===== config.mk =====
export PLATFORM = asap7
export DESIGN_NAME = alu_req_arbiter
export DESIGN_NICKNAME = d
export VERILOG_FILES = /design/src/rtl/alu_req_arbiter_pkg.sv /design/src/rtl/alu_req_arbiter_priority_encoder.sv /design/src/rtl/alu_req_arbiter.sv
export SDC_FILE = /design/constraint.sdc
export NUM_CORES = 1
export LEC_CHECK = 0
export BUFFER_PORTS_ARGS = -buffer_cell BUFx2_ASAP7_75t_R
export CAP_MARGIN = 15
export CORE_AREA = 0.8 0.8 6.6 6.8
export CORNER = BC
export CTS_CLUSTER_SIZE = 40
export DETAILED_ROUTE_END_ITERATION = 12
export DIE_AREA = 0 0 7.4 7.6
export GPL_TIMING_DRIVEN = 0
export PLACE_DENSITY_LB_ADDON = 0.15
export SKIP_CTS_REPAIR_TIMING = 1
export SLEW_MARGIN = 20
export SYNTH_ARGS = -nofsm -noshare
export SYNTH_HDL_FRONTEND = slang
export SYNTH_HIERARCHICAL = 1
export SYNTH_MINIMUM_KEEP_SIZE = 0
export SYNTH_SLANG_ARGS = --single-unit

===== constraint.sdc =====
# times in ps, capacitances in fF
create_clock -name clk -period 550 [get_ports clk]
set_input_delay 27.5 -clock clk [delete_from_list [all_inputs] [get_ports clk]]
set_output_delay 27.5 -clock clk [all_outputs]
set_load 2 [all_outputs]

===== src/rtl/alu_req_arbiter_pkg.sv =====
// ============================================================================
// Module : alu_req_arbiter_pkg
// Brief  : Shared types and constants for the ALU request arbiter.
// Rev    : 1.0  initial release
// ============================================================================
`default_nettype none

package alu_req_arbiter_pkg;

  localparam int NUM_REQ = 4;
  localparam int IDX_W   = 2;

  typedef enum logic [1:0] {
    ST_IDLE  = 2'd0,
    ST_ISSUE = 2'd1,
    ST_WAIT  = 2'd2
  } arb_state_t;

  function automatic logic [NUM_REQ-1:0] idx_to_onehot(input logic [IDX_W-1:0] idx);
    idx_to_onehot = NUM_REQ'(1) << idx;
  endfunction

endpackage

`default_nettype wire


===== src/rtl/alu_req_arbiter_priority_encoder.sv =====
// ============================================================================
// Module : priority_encoder
// Brief  : Lowest-set-bit priority encoder with an "any bit set" flag.
// Rev    : 1.0  initial release
// ============================================================================
`default_nettype none

module priority_encoder #(
  parameter int N = 4,
  parameter int W = 2
) (
  input  logic [N-1:0] i_req,
  output logic [W-1:0] o_idx,
  output logic         o_v
);

  // Scan from the top so the lowest set bit is the last one written.
  always_comb begin
    o_idx = '0;
    for (int i = N - 1; i >= 0; i--) begin
      if (i_req[i]) o_idx = W'(i);
    end
  end

  assign o_v = |i_req;

endmodule

`default_nettype wire


===== src/rtl/alu_req_arbiter.sv =====
// ============================================================================
// Module : alu_req_arbiter
// Brief  : Shares one ALU among four requesters (fixed or round-robin) with a
//          done/timeout handshake.
// Rev    : 1.0  initial release
// ============================================================================
`default_nettype none

module alu_req_arbiter
  import alu_req_arbiter_pkg::*;
#(
  parameter int TIMEOUT = 15,
  parameter int CNT_W   = 4
) (
  input  logic               clk,
  input  logic               rst,
  input  logic [NUM_REQ-1:0] i_req,
  input  logic               i_rr_en,
  input  logic               i_alu_done,
  output logic [NUM_REQ-1:0] o_grant,
  output logic [IDX_W-1:0]   o_grant_idx,
  output logic               o_grant_vld,
  output logic               o_alu_start,
  output logic               o_timeout
);

  arb_state_t         r_state;
  logic [NUM_REQ-1:0] r_grant;
  logic [IDX_W-1:0]   r_grant_idx;
  logic               r_grant_vld;
  logic               r_alu_start;
  logic               r_timeout;
  logic [IDX_W-1:0]   r_rr_ptr;
  logic               r_rr_mode;
  logic [CNT_W-1:0]   r_wd_cnt;

  logic [IDX_W-1:0]   w_rot;
  logic [NUM_REQ-1:0] w_rot_req;
  logic [IDX_W-1:0]   w_off;
  logic               w_any;
  logic [IDX_W-1:0]   w_win_idx;
  logic [CNT_W-1:0]   w_wd_inc;
  logic               w_wd_expired;

  // Fixed priority is simply round-robin with the rotation pinned at 0.
  assign w_rot = i_rr_en ? r_rr_ptr : '0;

  always_comb begin
    w_rot_req = '0;
    for (int i = 0; i < NUM_REQ; i++) begin
      w_rot_req[i] = i_req[IDX_W'(i + int'(w_rot))];
    end
  end

  priority_encoder #(
    .N(NUM_REQ),
    .W(IDX_W)
  ) u_prio_enc (
    .i_req(w_rot_req),
    .o_idx(w_off),
    .o_v  (w_any)
  );

  assign w_win_idx    = w_off + w_rot;
  assign w_wd_inc     = r_wd_cnt + CNT_W'(1);
  assign w_wd_expired = (w_wd_inc == CNT_W'(TIMEOUT));

  always_ff @(posedge clk or posedge rst) begin
    if (rst) begin
      r_state     <= ST_IDLE;
      r_grant     <= '0;
      r_grant_idx <= '0;
      r_grant_vld <= 1'b0;
      r_alu_start <= 1'b0;
      r_timeout   <= 1'b0;
      r_rr_ptr    <= '0;
      r_rr_mode   <= 1'b0;
      r_wd_cnt    <= '0;
    end else begin
      r_alu_start <= 1'b0;
      r_timeout   <= 1'b0;
      case (r_state)
        ST_IDLE: begin
          if (w_any) begin
            r_state     <= ST_ISSUE;
            r_grant     <= idx_to_onehot(w_win_idx);
            r_grant_idx <= w_win_idx;
            r_grant_vld <= 1'b1;
            r_alu_start <= 1'b1;
            r_rr_mode   <= i_rr_en;
          end
        end
        ST_ISSUE: begin
          r_wd_cnt <= '0;
          if (i_alu_done) begin
            r_state     <= ST_IDLE;
            r_grant     <= '0;
            r_grant_vld <= 1'b0;
            if (r_rr_mode) r_rr_ptr <= r_grant_idx + IDX_W'(1);
          end else begin
            r_state <= ST_WAIT;
          end
        end
        ST_WAIT: begin
          // Done takes precedence over an expiring watchdog on the same cycle.
          if (i_alu_done || w_wd_expired) begin
            r_state     <= ST_IDLE;
            r_grant     <= '0;
            r_grant_vld <= 1'b0;
            r_timeout   <= ~i_alu_done;
            if (r_rr_mode) r_rr_ptr <= r_grant_idx + IDX_W'(1);
          end else begin
            r_wd_cnt <= w_wd_inc;
          end
        end
        default: r_state <= ST_IDLE;
      endcase
    end
  end

  assign o_grant     = r_grant;
  assign o_grant_idx = r_grant_idx;
  assign o_grant_vld = r_grant_vld;
  assign o_alu_start = r_alu_start;
  assign o_timeout   = r_timeout;

endmodule

`default_nettype wire


==> results.json, run 1 <==
{
  "place_inst": 206,
  "die_area_um2": 56.24,
  "synth-main-ff-cell": "DFFASRHQNx1",
  "wl_m4_um": 20,
  "ir_worst_vdd_uv": 6800,
  "cp_slowest_stage_delay_ps": 60,
  "power_frac_clock_pct": 11.0,
  "ys_top_cells_by_area": "DFFASRHQNx1, AND3x1, OA21x2",
  "sw_frac_of_total_pct": 44.08,
  "grt_pass1_wl_um": 501,
  "power.share.sequential_pct": 31.3,
  "yosys.area.top_type": "DFFASRHQNx1",
  "cts_made_buffers": 3,
  "cp-end-kind": "flop",
  "routedWlPerCell_um": 1.384,
  "fillers": 187,
  "worst_slack_ps": 266.3,
  "syn_inst": 131,
  "drtIter0Drc": 29,
  "yosysSeqAreaShare_pct": 38.42,
  "htree_levels": 1,
  "rsz0062_at_grt": "no",
  "combinationalPowerShare_pct": 57.7,
  "die_h_um": 7.600,
  "slowest_stage": "DFFASRHQNx1",
  "grt_max_degree": 19,
  "finalCriticalPeriod_ps": 283.7,
  "worstMarginPinSlew_ps": 110.7,
  "port_buffers": 14,
  "startpoint_type": "flop",
  "max_freq_ghz": 3.525,
  "dr_total_vias": 1311,
  "die_x_um": 7.400,
  "p_total_uw": 284.4,
  "grt_pass1_vias": 1162,
  "grt_remaining_overflow": 0,
  "hold_viol_final": 0,
  "maxCapViolations": 0,
  "synth_top_area_share_pct": 38.42,
  "routed_via_density": 6.213,
  "crit_fanout": 10,
  "power_density_nw_per_um2": 13370,
  "power_leakage_uw": 0.01018,
  "first_pass_iters": 3,
  "hold_path_class": "input port to flop",
  "multi_input_area_um2": 9.404,
  "rr_worst_depth": 10,
  "place_area_um2": 20.81,
  "ys_warn_count": 33,
  "final_max_slew_viol_count": 0,
  "n_antenna_cell": 0,
  "insertion_delay_ps": 34,
  "route.detailed.drc": 0,
  "worst_hold_path.num_cells": 3,
  "status": "completed",
  "rows": 22,
  "synthArstFlopShare_pct": 100.0,
  "p_switching_uw": 125.4,
  "path_class": "flop to flop",
  "avgSynthCellArea_um2": 0.1356,
  "clk_pin_slew_ps": 24,
  "internal_power_uw": 159.0,
  "arrival_ps": 316,
  "crit_required_ps": 582,
  "drive_above_1_share_pct": 29.94,
  "cts_max_path_buffers": 2,
  "wl_m2_um": 118,
  "clock_skew_ps": 2.466,
  "ys_types": 34,
  "setup_tns_ps": 0,
  "area_delta_synth_final_pct": 19.79,
  "hpwlAfterDp_um": 235.5,
  "core_um2": 34.32,
  "wl_um": 292,
  "period_share_pct": 51.58,
  "regArea_um2": 6.823,
  "fin_area_um2": 21.27,
  "synth.cell_area_um2": 17.76,
  "synth-seq-cells": 18,
  "setup_viol": 0,
  "final_cells": 211,
  "crit_chain": "INVx1, NAND2x1, AO221x1, OA21x2, OR4x2, NAND3x2, INVx4, AND4x1, AND3x1, AO221x2",
  "grt_usage_pct": 6.950,
  "maxSlewHeadroom_pct": 65.42,
  "initial_core_util_pct": 51.74,
  "place_ws_ps": 269.5,
  "gp_congestion": 0.4837,
  "clock-root-buffer": "BUFx2",
  "drtAntennaViolNets": 0,
  "clock-sinks": 18,
  "fin_nets": 176,
  "io_pins": 17,
  "wl_m3_um": 147,
  "cts_tree": "built"
}
worst max-delay path: cells and delay by family, from the launching register on:
family          cells  cell delay, ps
buf+inv             2              48
compound gates      3              66
simple gates        5             106
flops               1              60
cells in the final DEF, fill, tap and decap left out, types with 2 or more instances in the layout:
cell type / n
AND5x1: 2
OR3x1: 4
AO221x1: 3
AND2x2: 3
TIEHIx1: 18
XOR2x2: 3
OR2x2: 2
NOR2x1: 4
BUFx2: 19
DFFASRHQNx1: 18
AND3x1: 12
AND4x1: 7
OA21x2: 9
OAI22x1: 2
OAI21x1: 4
NAND2x1: 7
BUFx6f: 2
AO21x1: 7
AOI21x1: 3
INVx1: 17
NOR3x1: 2
INVx3: 2
OR4x1: 5
sequential cells by signal, summed over array words and instances (netlist names):
register,count
o_grant,4
r_wd_cnt,4
o_grant_idx,2
r_rr_ptr,2
r_state,2
o_alu_start,1
o_grant_vld,1
o_timeout,1
r_rr_mode,1
power by group through the flow:
stage	Clock (µW)	Combinational [µW]	Sequential [µW]
finish	31.3	164	88.9
global route	33.2	173	90.7
CTS	31.5	165	89.1
detailed placement	0	165	90.5
global placement	0	162	90.2
floorplan	0	142	88.1
stage by stage:
step                      util [%]  hold slack, ps
after floorplan                  -           37.24
after global placement       60.62           38.53
after detailed placement     60.62           38.60
after CTS                    61.77          0.7995
after global routing         61.98           11.10
final                        61.98           12.21
cell usage after synthesis (3+ instances only):
cell,number
AO21x1,7
OR4x1,5
AND4x1,7
OR3x1,4
DFFASRHQNx1,18
AO221x1,3
OAI21x1,4
INVx1,17
AND2x2,3
AND3x1,12
NAND2x1,7
AOI21x1,3
XOR2x2,3
OA21x2,9
NOR2x1,4
per-layer routing:
layer  vias to the layer above  global-route usage [%]  part of all wire, %
M3                          73                   13.38                   50
M6                           0                       0                    0
M4                          10                   1.959                  6.8
M1                         519                       -                    -
M7                           -                       0                    0
M2                         709                   16.71                   40
M5                           0                   2.072                  2.4
cell families after synthesis:
| kind of cell | after synthesis | share of synthesized area, % |
|---|---|---|
| compound gates | 31 | 20.03 |
| buf+inv | 25 | 8.374 |
| flops | 18 | 38.42 |
| simple gates | 53 | 30.21 |
| xor+xnor | 3 | 2.709 |
| other cells | 1 | 0.2463 |
layout make-up:
type / instances / area share, %
Buffer: 4 / 2.125
Sequential cell: 18 / 32.08
Multi-Input combinational cell: 87 / 44.21
Inverter: 21 / 4.866
Tap cell: 44 / 6.032
Clock buffer: 4 / 1.851
Timing Repair Buffer: 15 / 5.141
Tie cell: 18 / 3.701
final timing paths:
check	to	slack (ps)	start
setup reg to reg	o_grant[2]$_DFFE_PP0P_	266	r_rr_ptr[1]$_DFFE_PP0P_
hold reg to reg	o_grant[1]$_DFFE_PP0P_	39	o_grant[1]$_DFFE_PP0P_
setup / recovery	o_grant[2]$_DFFE_PP0P_	266	r_rr_ptr[1]$_DFFE_PP0P_
min in group asynchronous	o_grant_vld$_DFFE_PP0P_	16	rst
hold / removal	r_state[1]$_DFFE_PP0P_	12	i_alu_done
max in group asynchronous	r_rr_ptr[1]$_DFFE_PP0P_	515	rst
(Power assumes the default switching activity.)
==> inputs of run 2 (changes only) <==
Settings changed: ABC_AREA set to 1, CORE_AREA 0.8 0.8 6.6 6.8 to 0.8 0.8 7.2 7.4, DIE_AREA 0 0 7.4 7.6 to 0 0 8 8.2.
Clock period 550 ps to 255 ps, I/O delays scaled along.
==> run 2 against run 1 <==
Effect of this change: combinational power grew to 3.2 times the previous value; utilization grew 1.9 points; clock skew grew 0.45 ps; via count grew 7.8%; clock power grew 120%; critical path depth grew 2; count of clock-buffer cells in the layout is the same; global-route usage shrank 0.75 points; cell area grew 24%; synthesized area grew 16%; highest routed layer unchanged.
==> results.json, run 2 <==
{
  "status": "completed",
  "route.detailed.drc": 0,
  "routed_via_density": 5.373,
  "grt_remaining_overflow": 0,
  "final_cell_mix": "NAND2x1, INVx1, OAI21x1",
  "initial_core_util_pct": 49.75,
  "io_pins": 17,
  "synth.cell_area_um2": 20.54,
  "worstMarginPinSlew_ps": 112.2,
  "fin_util_pct": 63.84,
  "ys_top_cells_by_count": "NAND2x1, INVx1, OAI21x1",
  "synth_top_area_share_pct": 33.22,
  "routedWlPerCell_um": 1.221,
  "drtIter0Drc": 8,
  "maxCapViolations": 0,
  "grt_pass1_wl_um": 542,
  "cts_tree": "built",
  "slowest_stage": "DFFASRHQNx1",
  "path_class": "flop to flop",
  "grt_max_degree": 19,
  "htree_levels": 1,
  "wl_um": 321,
  "first_pass_iters": 2,
  "power_leakage_uw": 0.01426,
  "clock-sinks": 18,
  "n_antenna_cell": 0,
  "yosysSeqAreaShare_pct": 33.22,
  "gp_congestion": 0.5008,
  "finalCriticalPeriod_ps": 248.0,
  "port_buffers": 15,
  "die_area_um2": 65.60,
  "die_x_um": 8,
  "drive_above_1_share_pct": 32.09,
  "sw_frac_of_total_pct": 48.09,
  "synthArstFlopShare_pct": 100.0,
  "ir_worst_vdd_uv": 5881,
  "p_switching_uw": 371.8,
  "rsz0062_at_grt": "yes",
  "synth-main-ff-cell": "DFFASRHQNx1",
  "clock-root-buffer": "BUFx2",
  "hold_path_class": "input port to asynchronous set/reset pin",
  "clock_skew_ps": 2.915,
  "drtAntennaViolNets": 0,
  "final_cells": 263,
  "avgSynthCellArea_um2": 0.1268,
  "crit_chain": "INVx2, NAND2x2, BUFx12f, XOR2x1, BUFx3, AOI21x1, NAND2x1, AOI21x1, NAND3x1, NAND2x1, NAND2x2, OA21x2",
  "yosysMostFrequentCell": "NAND2x1",
  "core_um2": 41.29,
  "layout_commonest_cell": "NAND2x1",
  "cts_max_path_buffers": 2,
  "final_max_slew_viol_count": 0,
  "startpoint_type": "flop",
  "die_h_um": 8.200,
  "yosys.area.top_type": "DFFASRHQNx1",
  "power_density_nw_per_um2": 29330,
  "synth-seq-cells": 18,
  "cts_made_buffers": 3,
  "combinationalPowerShare_pct": 68.3,
  "crit_required_ps": 279,
  "syn_inst": 162,
  "cp-end-kind": "flop",
  "internal_power_uw": 401.3,
  "power_frac_clock_pct": 8.9,
  "ys_top_cells_by_area": "DFFASRHQNx1, OAI21x1, NAND2x1",
  "ys_warn_count": 33,
  "setup_viol": 0,
  "arrival_ps": 272,
  "rows": 24,
  "fin_nets": 224,
  "grt_usage_pct": 6.204,
  "hpwlAfterDp_um": 251.2,
  "grt_pass1_vias": 1323,
  "crit_fanout": 8,
  "area_delta_synth_final_pct": 28.32,
  "maxSlewHeadroom_pct": 64.93,
  "cp_slowest_stage_delay_ps": 46,
  "power.share.sequential_pct": 22.9,
  "period_share_pct": 97.24,
  "place_inst": 242,
  "insertion_delay_ps": 34,
  "max_freq_ghz": 4.033,
  "dr_total_vias": 1413,
  "ys_types": 23,
  "clk_pin_slew_ps": 25,
  "hold_viol_final": 0
}
run 2: cell types whose count changed in the layout (fill, tap and decap cells not counted), sizes merged, moves of 6 or more:
| cell | change |
|---|---|
| BUF | +18 |
| OAI21 | +20 |
| NOR2 | +14 |
| AND4 | -8 |
| NAND2 | +26 |
| OA21 | -6 |
| OR4 | -6 |
| INV | +11 |
| AND3 | -9 |
| AOI21 | +6 |
run 2: power groups by stage:
stage	clock network [µW]	logic, µW	registers (µW)
after floorplan	0	389	176
after CTS	68.6	443	176
final	68.5	528	177
after global routing	73.1	554	180
after global placement	0	436	178
after detailed placement	0	442	179
run 2: final cells by class:
cell class / count / area, µm²
inverters: 32 / 1.531
well taps: 48 / 1.400
clock buffers: 4 / 0.3937
multi-input cells: 106 / 11.91
fillers: 243 / 14.93
tie cells: 18 / 0.7873
repair buffers: 32 / 2.697
plain buffers: 5 / 0.8165
flip-flops and latches: 18 / 6.823
run 2: metal layers:
metal	vias up	track usage, %	wire [µm]
M7	-	0	0
M2	783	13.19	121
M5	0	0.8570	4
M6	0	0	0
M1	582	-	-
M3	43	13.79	177
M4	5	1.968	18
run 2: through the flow:
stage	power, µW	hold slack [ps]	setup slack, ps	TNS (ps)	instance area (µm²)
CTS	688.0	-11.18	-14.68	-86.83	24.17
finish	773.2	2.396	7.027	0	26.36
detailed placement	621.5	28.36	-9.666	-53.61	23.78
global route	807.0	4.113	-2.942	-9.680	26.36
floorplan	565.4	8.498	4.472	0	21.29
global placement	614.4	27.99	-6.931	-31.60	23.78
run 2: worst paths after layout:
path,start,endpoint,slack (ps),cells after the start
hold reg to reg,o_grant[2]$_DFFE_PP0P_,o_grant[2]$_DFFE_PP0P_,45,3
hold / removal,rst,r_wd_cnt[2]$_DFFE_PP0P_,2,2
min in group clk,i_rr_en,r_rr_mode$_DFFE_PP0P_,5,3
setup reg to reg,r_rr_ptr[0]$_DFFE_PP0P_,o_grant_idx[0]$_DFFE_PP0P_,7,12
setup / recovery,r_rr_ptr[0]$_DFFE_PP0P_,o_grant_idx[0]$_DFFE_PP0P_,7,12
max in group asynchronous,rst,o_grant[1]$_DFFE_PP0P_,235,2
run 2: critical path: cells and delay by family, from the launching register on:
kind	cells	cell delay, ps
and+or+nand+nor	5	75
DFF	1	46
buffers and inverters	3	45
AOI/OAI and AO/OA	3	42
xor gates and xnor gates	1	25
run 2: kinds of logic after synthesis:
kind of cell | after synthesis | synth area share (%)
AOI/OAI and AO/OA | 39 | 21.50
xor gates and xnor gates | 3 | 2.413
buffers and inverters | 37 | 10.93
DFF | 18 | 33.22
other | 1 | 0.2129
and+or+nand+nor | 64 | 31.72
==> inputs of run 3 (changes only) <==
Settings changed: MAX_ROUTING_LAYER set to M5.
==> run 3 against run 2 <==
Effect of this change: maximum frequency increased by 0.30%; register-to-register slack about the same; count of clock-buffer cells in the layout stayed put; sequential power about the same; critical path depth stayed put; final cell count did not move; total power barely moved; critical endpoint unchanged; largest power group unchanged; highest routed layer unchanged.
==> results.json, run 3 (synthesis gave the netlist of run 2 again) <==
{
  "status": "completed",
  "grt_pass1_vias": 1316,
  "rr_worst_depth": 12,
  "fin_area_um2": 26.36,
  "clock_skew_ps": 2.917,
  "initial_core_util_pct": 49.75,
  "crit_required_ps": 279,
  "worst_slack_ps": 7.758,
  "grt_usage_pct": 8.058,
  "hold_viol_final": 0,
  "gp_congestion": 0.5428,
  "rows": 24,
  "power_density_nw_per_um2": 29350,
  "p_total_uw": 773.6,
  "rsz0062_at_grt": "yes",
  "maxSlewHeadroom_pct": 64.86,
  "setup_tns_ps": 0,
  "area_delta_synth_final_pct": 28.32,
  "place_area_um2": 23.78,
  "core_um2": 41.29,
  "grt_remaining_overflow": 0,
  "layout_commonest_cell": "NAND2x1",
  "max_freq_ghz": 4.045,
  "arrival_ps": 271,
  "die_area_um2": 65.60,
  "cts_made_buffers": 3,
  "r2r-end": "o_grant_idx[0]$_DFFE_PP0P_",
  "die_x_um": 8,
  "period_share_pct": 96.96,
  "clk_pin_slew_ps": 25,
  "cts_max_path_buffers": 2,
  "drtAntennaViolNets": 0,
  "cts_tree": "built",
  "clock-root-buffer": "BUFx2",
  "io_pins": 17,
  "drive_above_1_share_pct": 32.09,
  "final_cell_mix": "NAND2x1, INVx1, OAI21x1",
  "startpoint_type": "flop",
  "n_antenna_cell": 0,
  "routed_via_density": 5.316,
  "port_buffers": 15,
  "grt_max_degree": 19,
  "ir_worst_vdd_uv": 5889,
  "hpwlAfterDp_um": 251.2,
  "place_ws_ps": -9.764,
  "finalCriticalPeriod_ps": 247.2,
  "wl_um": 322,
  "die_h_um": 8.200,
  "r2r_start": "r_rr_ptr[0]$_DFFE_PP0P_",
  "final_max_slew_viol_count": 0,
  "htree_levels": 1,
  "path_class": "flop to flop",
  "fin_nets": 224,
  "crit_fanout": 8,
  "dr_total_vias": 1398,
  "cp-end-kind": "flop",
  "worstMarginPinSlew_ps": 112.4,
  "hold_path_class": "input port to asynchronous set/reset pin",
  "maxCapViolations": 0,
  "setup_viol": 0,
  "first_pass_iters": 2,
  "route.detailed.drc": 0,
  "grt_pass1_wl_um": 543,
  "insertion_delay_ps": 34,
  "reg2reg_setup_slack_ps": 8,
  "routedWlPerCell_um": 1.224,
  "drtIter0Drc": 5,
  "power_leakage_uw": 0.01426,
  "clock-sinks": 18
}
-- run 3: cell counts in the layout (fill, tap and decap cells not counted) --
No cell type changed its count.
-- run 3: report_power, final --
group	switching, µW	total, µW	internal [µW]	leakage, µW
Clock	34.9	68.6	33.6	0.000283
Sequential	27.2	177	149	0.00198
Combinational	310	528	218	0.0120
Total	372	774	401	0.0143
-- run 3: how the worst max path moves through the flow --
stage,endpoint,slack (ps),from,cells past startpoint
detailed placement,o_grant[0]$_DFFE_PP0P_,-10,r_rr_ptr[1]$_DFFE_PP0P_,11
floorplan,o_grant[0]$_DFFE_PP0P_,4,r_rr_ptr[1]$_DFFE_PP0P_,11
global placement,o_grant[2]$_DFFE_PP0P_,-7,r_rr_ptr[1]$_DFFE_PP0P_,11
finish,o_grant_idx[0]$_DFFE_PP0P_,8,r_rr_ptr[0]$_DFFE_PP0P_,12
global route,o_grant_idx[1]$_DFFE_PP0P_,-3,r_rr_ptr[0]$_DFFE_PP0P_,12
CTS,o_grant[2]$_DFFE_PP0P_,-15,r_rr_ptr[1]$_DFFE_PP0P_,11
-- run 3: worst max-delay path, stage by stage (launching register included) --
cell	delay [ps]
DFFASRHQNx1	46
INVx2	11
NAND2x2	14
BUFx12f	16
XOR2x1	25
BUFx3	18
AOI21x1	12
NAND2x1	14
AOI21x1	13
NAND3x1	20
NAND2x1	13
NAND2x2	15
OA21x2	17
-- run 3: routing by layer --
metal / global-route usage (%) / vias to the layer above / wire (µm)
M3: 13.89 / 33 / 178
M7: - / - / 0
M1: - / 582 / -
M4: 1.845 / 5 / 16
M6: - / 0 / 0
M5: 0.7251 / 0 / 3
M2: 13.31 / 778 / 123
-- run 3: layout make-up --
| type | instances | area, µm² |
|---|---|---|
| fillers | 243 | 14.93 |
| multi-input cells | 106 | 11.91 |
| flip-flops and latches | 18 | 6.823 |
| repair buffers | 32 | 2.697 |
| inverters | 32 | 1.531 |
| well taps | 48 | 1.400 |
| plain buffers | 5 | 0.8165 |
| tie cells | 18 | 0.7873 |
| clock buffers | 4 | 0.3937 |
-- run 3: metrics by stage --
stage	utilization, %	hold WS, ps	cells
2_1_floorplan	-	8.498	179
3_3_place_gp	57.59	28.01	242
3_5_place_dp	57.59	28.37	242
4_1_cts	58.55	-11.19	246
5_1_grt	63.84	4.128	263
6_report	63.84	2.402	263
